==> src/rtl/class_argmax.sv <==
// class_argmax: drains {last, score} words from a non-show-ahead FIFO and
// reports, per image of NUM_CLASS scores, the index and value of the largest
// signed score (ties keep the earliest index) plus a framing-error flag.
// Optional build macro ARGMAX_TOP2_EN adds the runner-up (res_class2/res_score2).
module class_argmax #(
    parameter int DATA_WIDTH = 32,
    parameter int NUM_CLASS  = 1000,
    parameter int IDX_WIDTH  = 16
) (
    input  logic                  clk,
    input  logic                  reset,
    input  logic [DATA_WIDTH-1:0] fifo_data,
    input  logic                  fifo_last,
    input  logic                  fifo_empty,
    output logic                  fifo_rdreq,
    output logic                  res_valid,
    input  logic                  res_ready,
    output logic [IDX_WIDTH-1:0]  res_class,
    output logic [DATA_WIDTH-1:0] res_score,
    output logic                  res_err
`ifdef ARGMAX_TOP2_EN
    ,
    output logic [IDX_WIDTH-1:0]  res_class2,
    output logic [DATA_WIDTH-1:0] res_score2
`endif
);

    // The issue counter must reach NUM_CLASS itself, which may need one bit
    // more than a class index does.
    localparam int                   CNT_W     = IDX_WIDTH + 1;
    localparam logic [CNT_W-1:0]     ISSUE_MAX = CNT_W'(NUM_CLASS);
    localparam logic [IDX_WIDTH-1:0] LAST_IDX  = IDX_WIDTH'(NUM_CLASS - 1);

    typedef enum logic [1:0] {
        IDLE = 2'd0,
        SCAN = 2'd1,
        EMIT = 2'd2
    } state_t;

    state_t                 state_q, state_d;
    logic [CNT_W-1:0]       issued_q, issued_d;
    logic [IDX_WIDTH-1:0]   cnt_q, cnt_d;
    logic [IDX_WIDTH-1:0]   idx_q, idx_d;
    logic signed [DATA_WIDTH-1:0] max_q, max_d;
    logic                   err_q, err_d;
    // A pop issued last cycle means fifo_data holds a word to sample now.
    logic                   pend_q, pend_d;
    logic                   rdreq;
    logic                   take_new;
    logic signed [DATA_WIDTH-1:0] score;

`ifdef ARGMAX_TOP2_EN
    logic [IDX_WIDTH-1:0]   idx2_q, idx2_d;
    logic signed [DATA_WIDTH-1:0] sec_q, sec_d;
`endif

    assign score = $signed(fifo_data);

    // Next-state, pop request and running max/err update.
    always_comb begin
        state_d  = state_q;
        issued_d = issued_q;
        cnt_d    = cnt_q;
        idx_d    = idx_q;
        max_d    = max_q;
        err_d    = err_q;
        rdreq    = 1'b0;
        take_new = 1'b0;
`ifdef ARGMAX_TOP2_EN
        idx2_d   = idx2_q;
        sec_d    = sec_q;
`endif
        case (state_q)
            IDLE: begin
                cnt_d    = '0;
                issued_d = '0;
                idx_d    = '0;
                max_d    = '0;
                err_d    = 1'b0;
`ifdef ARGMAX_TOP2_EN
                idx2_d   = '0;
                sec_d    = '0;
`endif
                state_d  = SCAN;
            end
            SCAN: begin
                // Requests stop once the whole image has been issued so the
                // next image's words stay queued in the FIFO.
                rdreq = !reset && !fifo_empty && (issued_q < ISSUE_MAX);
                if (rdreq) begin
                    issued_d = issued_q + 1'b1;
                end
                if (pend_q) begin
                    take_new = (cnt_q == '0) || (score > max_q);
                    if (take_new) begin
                        max_d = score;
                        idx_d = cnt_q;
                    end
`ifdef ARGMAX_TOP2_EN
                    // A new leader demotes the old one; otherwise the word
                    // may still beat the runner-up. The second word seen is
                    // always a valid runner-up when it does not lead.
                    if (take_new) begin
                        if (cnt_q != '0) begin
                            sec_d  = max_q;
                            idx2_d = idx_q;
                        end
                    end else if ((cnt_q == IDX_WIDTH'(1)) || (score > sec_q)) begin
                        sec_d  = score;
                        idx2_d = cnt_q;
                    end
`endif
                    if ((fifo_last && (cnt_q != LAST_IDX)) ||
                        (!fifo_last && (cnt_q == LAST_IDX))) begin
                        err_d = 1'b1;
                    end
                    cnt_d = cnt_q + 1'b1;
                    // The count, not the last flag, closes the image.
                    if (cnt_q == LAST_IDX) begin
                        state_d = EMIT;
                    end
                end
            end
            EMIT: begin
                if (res_ready) begin
                    state_d = IDLE;
                end
            end
            default: begin
                state_d = IDLE;
            end
        endcase
    end

    assign pend_d = rdreq;

    // State and datapath registers with synchronous reset.
    always_ff @(posedge clk) begin
        if (reset) begin
            state_q  <= IDLE;
            issued_q <= '0;
            cnt_q    <= '0;
            idx_q    <= '0;
            max_q    <= '0;
            err_q    <= 1'b0;
            pend_q   <= 1'b0;
`ifdef ARGMAX_TOP2_EN
            idx2_q   <= '0;
            sec_q    <= '0;
`endif
        end else begin
            state_q  <= state_d;
            issued_q <= issued_d;
            cnt_q    <= cnt_d;
            idx_q    <= idx_d;
            max_q    <= max_d;
            err_q    <= err_d;
            pend_q   <= pend_d;
`ifdef ARGMAX_TOP2_EN
            idx2_q   <= idx2_d;
            sec_q    <= sec_d;
`endif
        end
    end

    assign fifo_rdreq = rdreq;
    assign res_valid  = (state_q == EMIT);
    assign res_class  = idx_q;
    assign res_score  = max_q;
    assign res_err    = err_q;
`ifdef ARGMAX_TOP2_EN
    assign res_class2 = idx2_q;
    assign res_score2 = sec_q;
`endif

endmodule

==> config.mk <==
export PLATFORM = asap7
export DESIGN_NAME = class_argmax
export DESIGN_NICKNAME = d
export VERILOG_FILES = /design/src/rtl/class_argmax.sv
export SDC_FILE = /design/constraint.sdc
export NUM_CORES = 1
export LEC_CHECK = 0
export BUFFER_PORTS_ARGS = -buffer_cell BUFx2_ASAP7_75t_R
export CORE_ASPECT_RATIO = 1.1
export CORE_UTILIZATION = 58
export CORNER = BC
export CTS_CLUSTER_DIAMETER = 15
export DETAILED_ROUTE_END_ITERATION = 10
export PLACE_DENSITY = 0.91
export SLEW_MARGIN = 20
export SYNTH_ARGS = -nofsm -noshare
export SYNTH_HDL_FRONTEND = slang
export SYNTH_SLANG_ARGS = --single-unit
==> constraint.sdc <==
# times in ps, capacitances in fF
create_clock -name clk -period 285 [get_ports clk]
set_input_delay 42.75 -clock clk [delete_from_list [all_inputs] [get_ports clk]]
set_output_delay 42.75 -clock clk [all_outputs]
set_load 1 [all_outputs]
==> flow_metrics.tcl, run 1 <==
set metrics [dict create \
    overflow 0 \
    cp.arrival_ps 304 \
    synth_top_area_cell "DFFHQNx1" \
    synth_common_cells "85 x DFFHQNx1, 78 x INVx1, 56 x NOR2x1" \
    outcome "completed" \
    yosysWarnings 1 \
    reg2reg_depth 8 \
    r2r_start "res_score[29]" \
    ir_worst_vdd_uv 5178 \
    grt_pass1_wl_um 2243 \
    drt_first_pass_iters 4 \
    crit_path_end_kind "flop" \
    wl_m2_um 508 \
    hpwl_um 1009 \
    wl_per_cell_um 1.861 \
    area_delta_synth_final_pct 12.55 \
    gr-usage-all-layers_pct 9.779 \
    cts.clk_slew.worst_paths_ps 18 \
    register_area_um2 24.79 \
    ys_types 37 \
    syn_area_um2 70.89 \
    grt_pass1_vias 5043 \
    powerDensity_mw_per_mm2 11200 \
    path_max_fanout 18 \
    synth_area_per_cell_um2 0.1261 \
    numCtsBuffers 9 \
    core_area_um2 118.8 \
    relSlewSlack_pct 49.38 \
    route.m3.wl_um 694 \
    diodes 0 \
    min_from "res_ready" \
    critPathLaunchType "flop" \
    highest_layer "M5" \
    yosys-top-cells-area "DFFHQNx1 35%, AND4x1 7.3%, NOR2x1 6.9%, XNOR2x2 6.6%, AO21x2 5.6%" \
    finalSetupViolations 0 \
    clock_latency_ps 48 \
    drv_slew 0 \
    multi_input_area_um2 39.69 \
    hold_path_depth 3 \
    die_w_um 12.54 \
    cts_htree_levels 3 \
    ioPinCount 88 \
    clock.fmax_mhz 3788 \
    cp.required_ps 325 \
    min_path_type "input port to flop" \
    grt_max_degree 52 \
    rr_endpoint "res_score[19]" \
    drtIter0Drc 145 \
    whs_endpoint "state_q[1]" \
    die-area_um2 170.5 \
    whs_ps 11.71 \
    rows 42 \
    cts_hold_buffers 0 \
    vias 5223 \
    final_layout_size_suffix_gt1_share_pct 37.85 \
    start_util_pct 59.67 \
    drt_wl_total_um 1366 \
    rsz0062_at_grt "false" \
    die_h_um 13.59 \
    cts_sinks 85 \
    vias_per_cell 7.116 \
    ant_nets 0 \
    yosys.area.top_type_share_pct 34.97 \
    routed-wl-m4_um 114 \
    cts_resized 0 \
    synth_cells 562 \
    nets 682 \
    drc 0 \
    syn_nets 599 \
    min_period_ps 264.0 \
    finalCritPeriodShare_pct 92.62 \
    ys_seq_area_share_pct 34.97 \
    ctsLongestPathBuffers 2 \
    gp_congestion 0.5530 \
    setup_tns_ps 0 \
    ys_ff_latch 85 \
    async_flop_share_pct 0 \
    leakagePower_nw 50.26 \
    synth_ff_type "DFFHQNx1" \
    hold_violations 0 \
    fillers 590 \
    cts_setup_buffers 0 \
    r2r_slack_ps 21 \
    finClkSkew_ps 3.916 \
    crit_type "flop to flop" \
    tightest_slew_ps 162.0 \
    port_buffers 87 \
    cap_violations 0 \
    synth.most_common_cell "DFFHQNx1" \
    cts_tree "built" \
    cts_root_buf "BUFx4" \
]
[flip-flops by register name, summed over array words and instances, names as in the netlist]
register,cells
pend_q,1
res_class,16
issued_q,17
res_score,32
cnt_q,16
res_err,1
state_q,2
[layout make-up]
| cell class | count | share of cell area (%) |
|---|---|---|
| inverters | 78 | 4.276 |
| multi-input cells | 369 | 49.74 |
| well taps | 84 | 3.070 |
| flip-flops and latches | 85 | 31.07 |
| repair buffers | 102 | 9.740 |
| clock buffers | 16 | 2.102 |
[through the flow]
stage | area (µm²) | total power [mW] | cells | utilization, % | worst slack [ps]
floorplan | 70.89 | 0.5970 | 562 | - | 29.70
global placement | 78.11 | 0.6257 | 718 | 65.75 | 18.03
detailed placement | 78.11 | 0.6274 | 718 | 65.75 | 13.94
CTS | 79.78 | 0.8944 | 734 | 67.16 | 23.72
global route | 79.78 | 0.9119 | 734 | 67.16 | 16.13
finish | 79.78 | 0.8935 | 734 | 67.16 | 21.02
[cell usage in the layout, fill, tap and decap left out, types with 13 or more instances in the layout]
cell type / synthesis / final
AND2x2: 16 / 16
AND3x1: 15 / 15
AND4x1: 51 / 51
AO21x1: 15 / 15
AO21x2: 39 / 39
BUFx2: 20 / 91
BUFx3: 4 / 13
DFFHQNx1: 85 / 85
INVx1: 78 / 78
NAND2x1: 14 / 14
NOR2x1: 56 / 56
OR2x2: 15 / 15
OR3x1: 22 / 22
OR4x1: 16 / 16
XNOR2x2: 29 / 29
[cells by family after synthesis]
group	Yosys count	share of synthesized area, %
compound gates	119	19.48
xor+xnor	37	8.412
buf+inv	108	9.050
flops	85	34.97
simple gates	213	28.10
[how the worst max path moves through the flow]
stage / slack [ps] / end / startpoint / cells after the start
3_3_place_gp: 18 / res_score[20] / fifo_data[29] / 9
4_1_cts: 24 / res_class[3] / res_score[20] / 8
3_5_place_dp: 14 / res_class[3] / fifo_data[25] / 9
5_1_grt: 16 / res_class[3] / res_score[25] / 8
2_1_floorplan: 30 / res_class[6] / res_score[22] / 9
6_report: 21 / res_score[19] / res_score[29] / 8
[critical path, cell delays in order (launching register included)]
cell	delay, ps
DFFHQNx1	50
XNOR2x2	31
OR4x1	31
OR5x1	35
INVx1	10
AO211x2	29
BUFx3	28
AND4x1	26
AO21x2	13
[where the power goes]
group | leakage (nW) | switching, mW | internal [mW]
registers | 14.0 | 0.0138 | 0.458
clock network | 1.26 | 0.149 | 0.134
logic | 35.0 | 0.0679 | 0.0710
[per-layer routing]
layer  global-route usage [%]  vias to the layer above
M1                          -                     2095
M2                      21.21                     2773
M3                      20.89                      297
M4                      1.970                       58
M5                      3.281                        0
M6                          0                        0
M7                          0                        -
Note: power is estimated with default switching activity, not from simulation.
==> inputs of run 2 (changes only) <==
--- a/config.mk
+++ b/config.mk
@@ -6,7 +6,8 @@
 export NUM_CORES = 1
 export LEC_CHECK = 0
+export ABC_AREA = 1
 export BUFFER_PORTS_ARGS = -buffer_cell BUFx2_ASAP7_75t_R
 export CORE_ASPECT_RATIO = 1.1
-export CORE_UTILIZATION = 58
+export CORE_UTILIZATION = 59
 export CORNER = BC
 export CTS_CLUSTER_DIAMETER = 15
==> constraint.sdc (replaced) <==
# times in ps, capacitances in fF
create_clock -name clk -period 285 [get_ports clk]
set_input_delay 42.75 -clock clk [delete_from_list [all_inputs] [get_ports clk]]
set_output_delay 42.75 -clock clk [all_outputs]
set_load 2 [all_outputs]
==> run 2 against run 1 <==
  * Worst setup slack better by 1.3 ps
  * Highest routed layer unchanged
  * Cell count up 26%
  * Fmax up 0.49%
  * Sequential power increased by 4.2%
==> flow_metrics.tcl, run 2 <==
set metrics [dict create \
    outcome "completed" \
    yosysWarnings 1 \
    synth_adder_area_share_pct 0.3044 \
    synth_area_per_cell_um2 0.1148 \
    grt_pass1_wl_um 2571 \
    numCtsBuffers 9 \
    grt_max_degree 33 \
    finalCritPeriodShare_pct 92.17 \
    drt_first_pass_iters 3 \
    ioPinCount 88 \
    synth_ff_type "DFFHQNx1" \
    rows 46 \
    ant_nets 0 \
    cts_tree "built" \
    die_w_um 13.53 \
    cts_root_buf "BUFx4" \
    switching_share_pct 31.84 \
    vias_per_cell 6.562 \
    dpl.cell_count 910 \
    final_layout_size_suffix_gt1_share_pct 24.34 \
    layout_common_cells "130 x NAND2x1, 111 x INVx1, 104 x NOR2x1" \
    syn_nets 788 \
    powerDensity_mw_per_mm2 12190 \
    relSlewSlack_pct 71.53 \
    synth_cells 751 \
    critPathLaunchType "flop" \
    min_period_ps 262.7 \
    min_path_type "input port to flop" \
    p_int_uw 793.1 \
    ctsLongestPathBuffers 2 \
    post-route-util_pct 67.16 \
    cp.required_ps 321 \
    port_buffers 87 \
    synth_top_area_cell "DFFHQNx1" \
    gp_congestion 0.5502 \
    rsz0062_at_grt "false" \
    overflow 0 \
    final_common_cell "NAND2x1" \
    start_util_pct 60.64 \
    fin_cells 926 \
    crit_type "flop to flop" \
    drv_slew 0 \
    largest_reg_flops 32 \
    cap_violations 0 \
    vias 6076 \
    cts.clk_slew.worst_paths_ps 20 \
    cts_setup_buffers 0 \
    leakagePower_nw 59.81 \
    finalSetupViolations 0 \
    yosys-top-cells-area "DFFHQNx1 29%, NAND2x1 13%, NOR2x1 11%, AND3x1 7.0%, AOI21x1 6.9%" \
    hpwl_um 1192 \
    cp.arrival_ps 299 \
    ir_worst_vdd_uv 4198 \
    synth-xor-area-share_pct 7.998 \
    wl_per_cell_um 1.686 \
    clock_power_share_pct 29.9 \
    drtIter0Drc 89 \
    synth_compound_area_share_pct 17.30 \
    ys_seq_area_share_pct 28.75 \
    finClkSkew_ps 3.526 \
    cts_hold_buffers 0 \
    syn_area_um2 86.23 \
    cts_sinks 85 \
    die-area_um2 198.5 \
    synth.most_common_cell "NAND2x1" \
    core_area_um2 142.2 \
    path_max_fanout 21 \
    tightest_slew_ps 91.09 \
    diodes 0 \
    cts_resized 0 \
    drc 0 \
    clock_latency_ps 49 \
    gr-usage-all-layers_pct 9.972 \
    die_h_um 14.68 \
    synth_comb_area_leader "simple AND/OR/NAND/NOR gates" \
    async_flop_share_pct 0 \
    cts_htree_levels 3 \
    clock.fmax_mhz 3807 \
    hold_violations 0 \
    grt_pass1_vias 5719 \
    yosys.area.top_type_share_pct 28.75 \
    ys_ff_latch 85 \
    drt_wl_total_um 1561 \
    setup_tns_ps 0 \
    switchingPower_uw 370.5 \
    area_delta_synth_final_pct 10.74 \
    ys_types 32 \
    yosys.area_share.simple_pct 36.10 \
    power_frac_comb_pct 27.8 \
    crit_path_end_kind "flop" \
    synth_common_cells "130 x NAND2x1, 111 x INVx1, 104 x NOR2x1" \
    p_seq_share_pct 42.3 \
    nets 866 \
]
[run 2: cell count changes in the layout (fill, tap and decap cells not counted), sizes merged, moves of 9 or more]
cell   previous run  this run
NAND2            15       134
AND3             15        69
NOR2             56       106
AND4             51         3
AOI21             9        51
AO21             54        16
INV              78       116
OAI21            11        47
OR3              22         0
XOR2              6        21
OR4              16         2
OR2              15         3
AO22             11         0
XNOR2            31        22
[run 2: path summary, 6_finish.rpt]
check / startpoint / end / slack (ps) / cells past startpoint
setup / recovery: res_score[30] / res_class[7] / 22 / 11
hold / removal: fifo_last / res_err / 16 / 4
setup reg to reg: res_score[30] / res_class[7] / 22 / 11
hold reg to reg: res_err / res_err / 37 / 1
[run 2: critical path, cell delays in order (launching register included)]
cell	delay (ps)
DFFHQNx1	53
XOR2x2	30
NAND2x2	13
NOR2x1	17
NAND2x2	16
NOR2x2	13
AOI21x1	11
OAI21x1	12
AOI21x1	14
BUFx3	34
NAND2x1	14
AOI21x1	10
[run 2: power by group through the flow]
stage               Clock (mW)  Combinational [mW]  Sequential [mW]
floorplan                    0               0.279            0.507
global placement             0               0.321            0.509
detailed placement           0               0.324            0.510
CTS                      0.350               0.325            0.493
global route             0.363               0.338            0.493
finish                   0.348               0.323            0.492
[run 2: cell families after synthesis]
group / after synthesis
AND/OR/NAND/NOR: 342
buffers and inverters: 147
AO/OA/AOI/OAI: 132
flip-flops: 85
XOR/XNOR: 43
adder cells (fa/ha/maj): 2
[run 2: area by class of cell]
type | instances | area (µm²)
clock buffers | 15 | 2.085
clock inverters | 1 | 0.07290
fillers | 763 | 46.70
inverters | 115 | 5.088
multi-input cells | 519 | 53.20
flip-flops and latches | 85 | 24.79
well taps | 92 | 2.683
repair buffers | 99 | 7.567
[run 2: stage by stage]
step | hold WS, ps | worst slack [ps] | total power [mW] | cell area, µm²
6_report | 15.92 | 22.32 | 1.164 | 95.48
3_5_place_dp | 36.94 | 24.50 | 0.8337 | 93.33
4_1_cts | 14.92 | 28.01 | 1.167 | 95.48
3_3_place_gp | 36.49 | 27.38 | 0.8307 | 93.33
2_1_floorplan | 35.34 | 49.97 | 0.7857 | 86.23
5_1_grt | 14.15 | 15.88 | 1.194 | 95.48
[run 2: routing by layer]
metal | global-route usage [%] | wire length [µm]
M2 | 21.47 | 573
M3 | 21.05 | 786
M4 | 1.932 | 130
M5 | 3.810 | 70
M6 | 0 | 0
M7 | 0 | 0
==> inputs of run 3 (changes only) <==
- CORE_UTILIZATION: 59 -> 53
- PLACE_DENSITY: 0.91 -> 0.87
- clock period: 285 -> 230 ps (I/O delays scaled with it)
==> run 3 against run 2 <==
  * The flow now finishes with violations (negative setup slack)
  * Final area rose by 8.3%
  * Clock power rose by 26%
  * Global-route usage fell by 0.087 points
  * Die area rose by 9.7%
  * Worst hold slack got worse by 8.7 ps
  * Count of clock-buffer cells in the layout fell by 2
  * Via count rose by 7.4%
==> flow_metrics.tcl, run 3 (synthesis gave the netlist of run 2 again) <==
set metrics [dict create \
    port_buffers 87 \
    numCtsBuffers 9 \
    grt_pass1_wl_um 2783 \
    cts_sinks 85 \
    largest_reg_flops 32 \
    die-area_um2 217.8 \
    whs_endpoint "res_err" \
    finalSetupViolations 31 \
    cts_htree_levels 3 \
    vias 6526 \
    grt_pass1_vias 6209 \
    layout_common_cells "129 x NAND2x1, 111 x INVx1, 102 x NOR2x1" \
    powerDensity_mw_per_mm2 14620 \
    gr-usage-all-layers_pct 9.886 \
    wl_m2_um 590 \
    hold_path_depth 4 \
    die_h_um 15.38 \
    outcome "complete, but fails checks" \
    ctsLongestPathBuffers 2 \
    grt_max_degree 47 \
    ir_worst_vdd_uv 4840 \
    cts_hold_buffers 0 \
    cts.clk_slew.worst_paths_ps 21 \
    vias_per_cell 6.468 \
    finalWorstSetupSlack_ps -5.883 \
    crit_type "flop to flop" \
    ant_nets 0 \
    routed-wl-m4_um 153 \
    cp.required_ps 266 \
    min_path_type "input port to flop" \
    wl_per_cell_um 1.693 \
    clock_latency_ps 49 \
    gp_congestion 0.5543 \
    cp.arrival_ps 272 \
    min_from "fifo_last" \
    place_ws_ps -7.434 \
    finClkSkew_ps 3.567 \
    hpwl_um 1267 \
    clock.fmax_mhz 4239 \
    rr_endpoint "res_score[27]" \
    area_delta_synth_final_pct 19.90 \
    drt_first_pass_iters 6 \
    violations "negative setup slack" \
    critPathLaunchType "flop" \
    core_area_um2 160.0 \
    drtIter0Drc 114 \
    cts_root_buf "BUFx4" \
    relSlewSlack_pct 61.45 \
    drc 0 \
    route.m3.wl_um 891 \
    ioPinCount 88 \
    reg2reg_depth 13 \
    final_layout_size_suffix_gt1_share_pct 31.39 \
    cts_tree "built" \
    rsz0062_at_grt "true" \
    final_common_cell "NAND2x1" \
    diodes 0 \
    r2r_slack_ps -6 \
    start_util_pct 53.88 \
    tightest_slew_ps 123.3 \
    cap_violations 0 \
    hold_violations 0 \
    die_w_um 14.16 \
    overflow 0 \
    r2r_start "res_score[30]" \
    post-route-util_pct 64.60 \
    rows 49 \
    crit_path_end_kind "flop" \
    drt_wl_total_um 1708 \
    drv_slew 0 \
    leakagePower_nw 69.19 \
    nets 943 \
    min_period_ps 235.9 \
    path_max_fanout 22 \
    finalCritPeriodShare_pct 102.6 \
]
[run 3: layer usage]
layer	GRT usage (%)	vias up	part of all wire (%)
M4	1.799	68	9.0
M5	3.327	2	4.2
M1	-	2657	-
M3	21.52	362	52
M2	21.07	3437	35
M7	0	-	0
M6	0	0	0.059
[run 3: timing repair]
item,in CTS,in global routing
pin swaps,7,8
setup endpoints to repair,43,50
setup buffers,6,10
cloned,3,0
gates resized for setup,14,4
[run 3: power breakdown]
group	leakage, nW	internal, mW	switching, mW
Sequential	14.1	0.583	0.0186
Combinational	53.3	0.212	0.258
Clock	1.86	0.228	0.210
[run 3: worst max path at each step]
stage                        from       endpoint  slack (ps)  cells past startpoint
floorplan           res_score[26]   res_class[7]         0.3                     13
global placement    fifo_data[22]   res_class[8]          -5                     13
detailed placement  fifo_data[22]  res_class[13]          -7                     13
CTS                 res_score[29]   res_score[0]        -0.7                     12
global route        res_score[30]   res_score[0]         -11                     12
finish              res_score[30]  res_score[27]          -6                     13
[run 3: worst max-delay path, cell delays in order, from the launching register on]
cell and delay (ps):
DFFHQNx1 49, BUFx3 20, NAND2x1 10, NAND2x1 8, AOI21x1 13, INVx1 9
NOR2x1 10, OAI21x1 10, AOI21x1 13, AOI21x1 10, OAI21x1 15, BUFx10 24
NAND2x1 12, AOI21x1 10
[run 3: per-stage QoR]
stage	hold slack (ps)	cell area [µm²]	std cells	TNS [ps]	power (mW)
6_report	7.197	103.4	1009	-66.26	1.511
5_1_grt	7.201	103.4	1009	-385.2	1.547
4_1_cts	6.686	102.3	999	-1.593	1.508
3_5_place_dp	37.05	98.81	974	-170.1	1.074
3_3_place_gp	36.21	98.81	974	-97.78	1.070
2_1_floorplan	35.34	86.28	751	0	0.9745
[run 3: layout make-up]
| cell class | instances | area, µm² |
|---|---|---|
| fill | 791 | 56.64 |
| multi-input combinational | 519 | 53.38 |
| sequential | 85 | 24.83 |
| timing repair buffer | 176 | 15.05 |
| inverter | 115 | 5.088 |
| tap | 98 | 2.858 |
| clock buffer | 13 | 1.939 |
| clock inverter | 3 | 0.2479 |
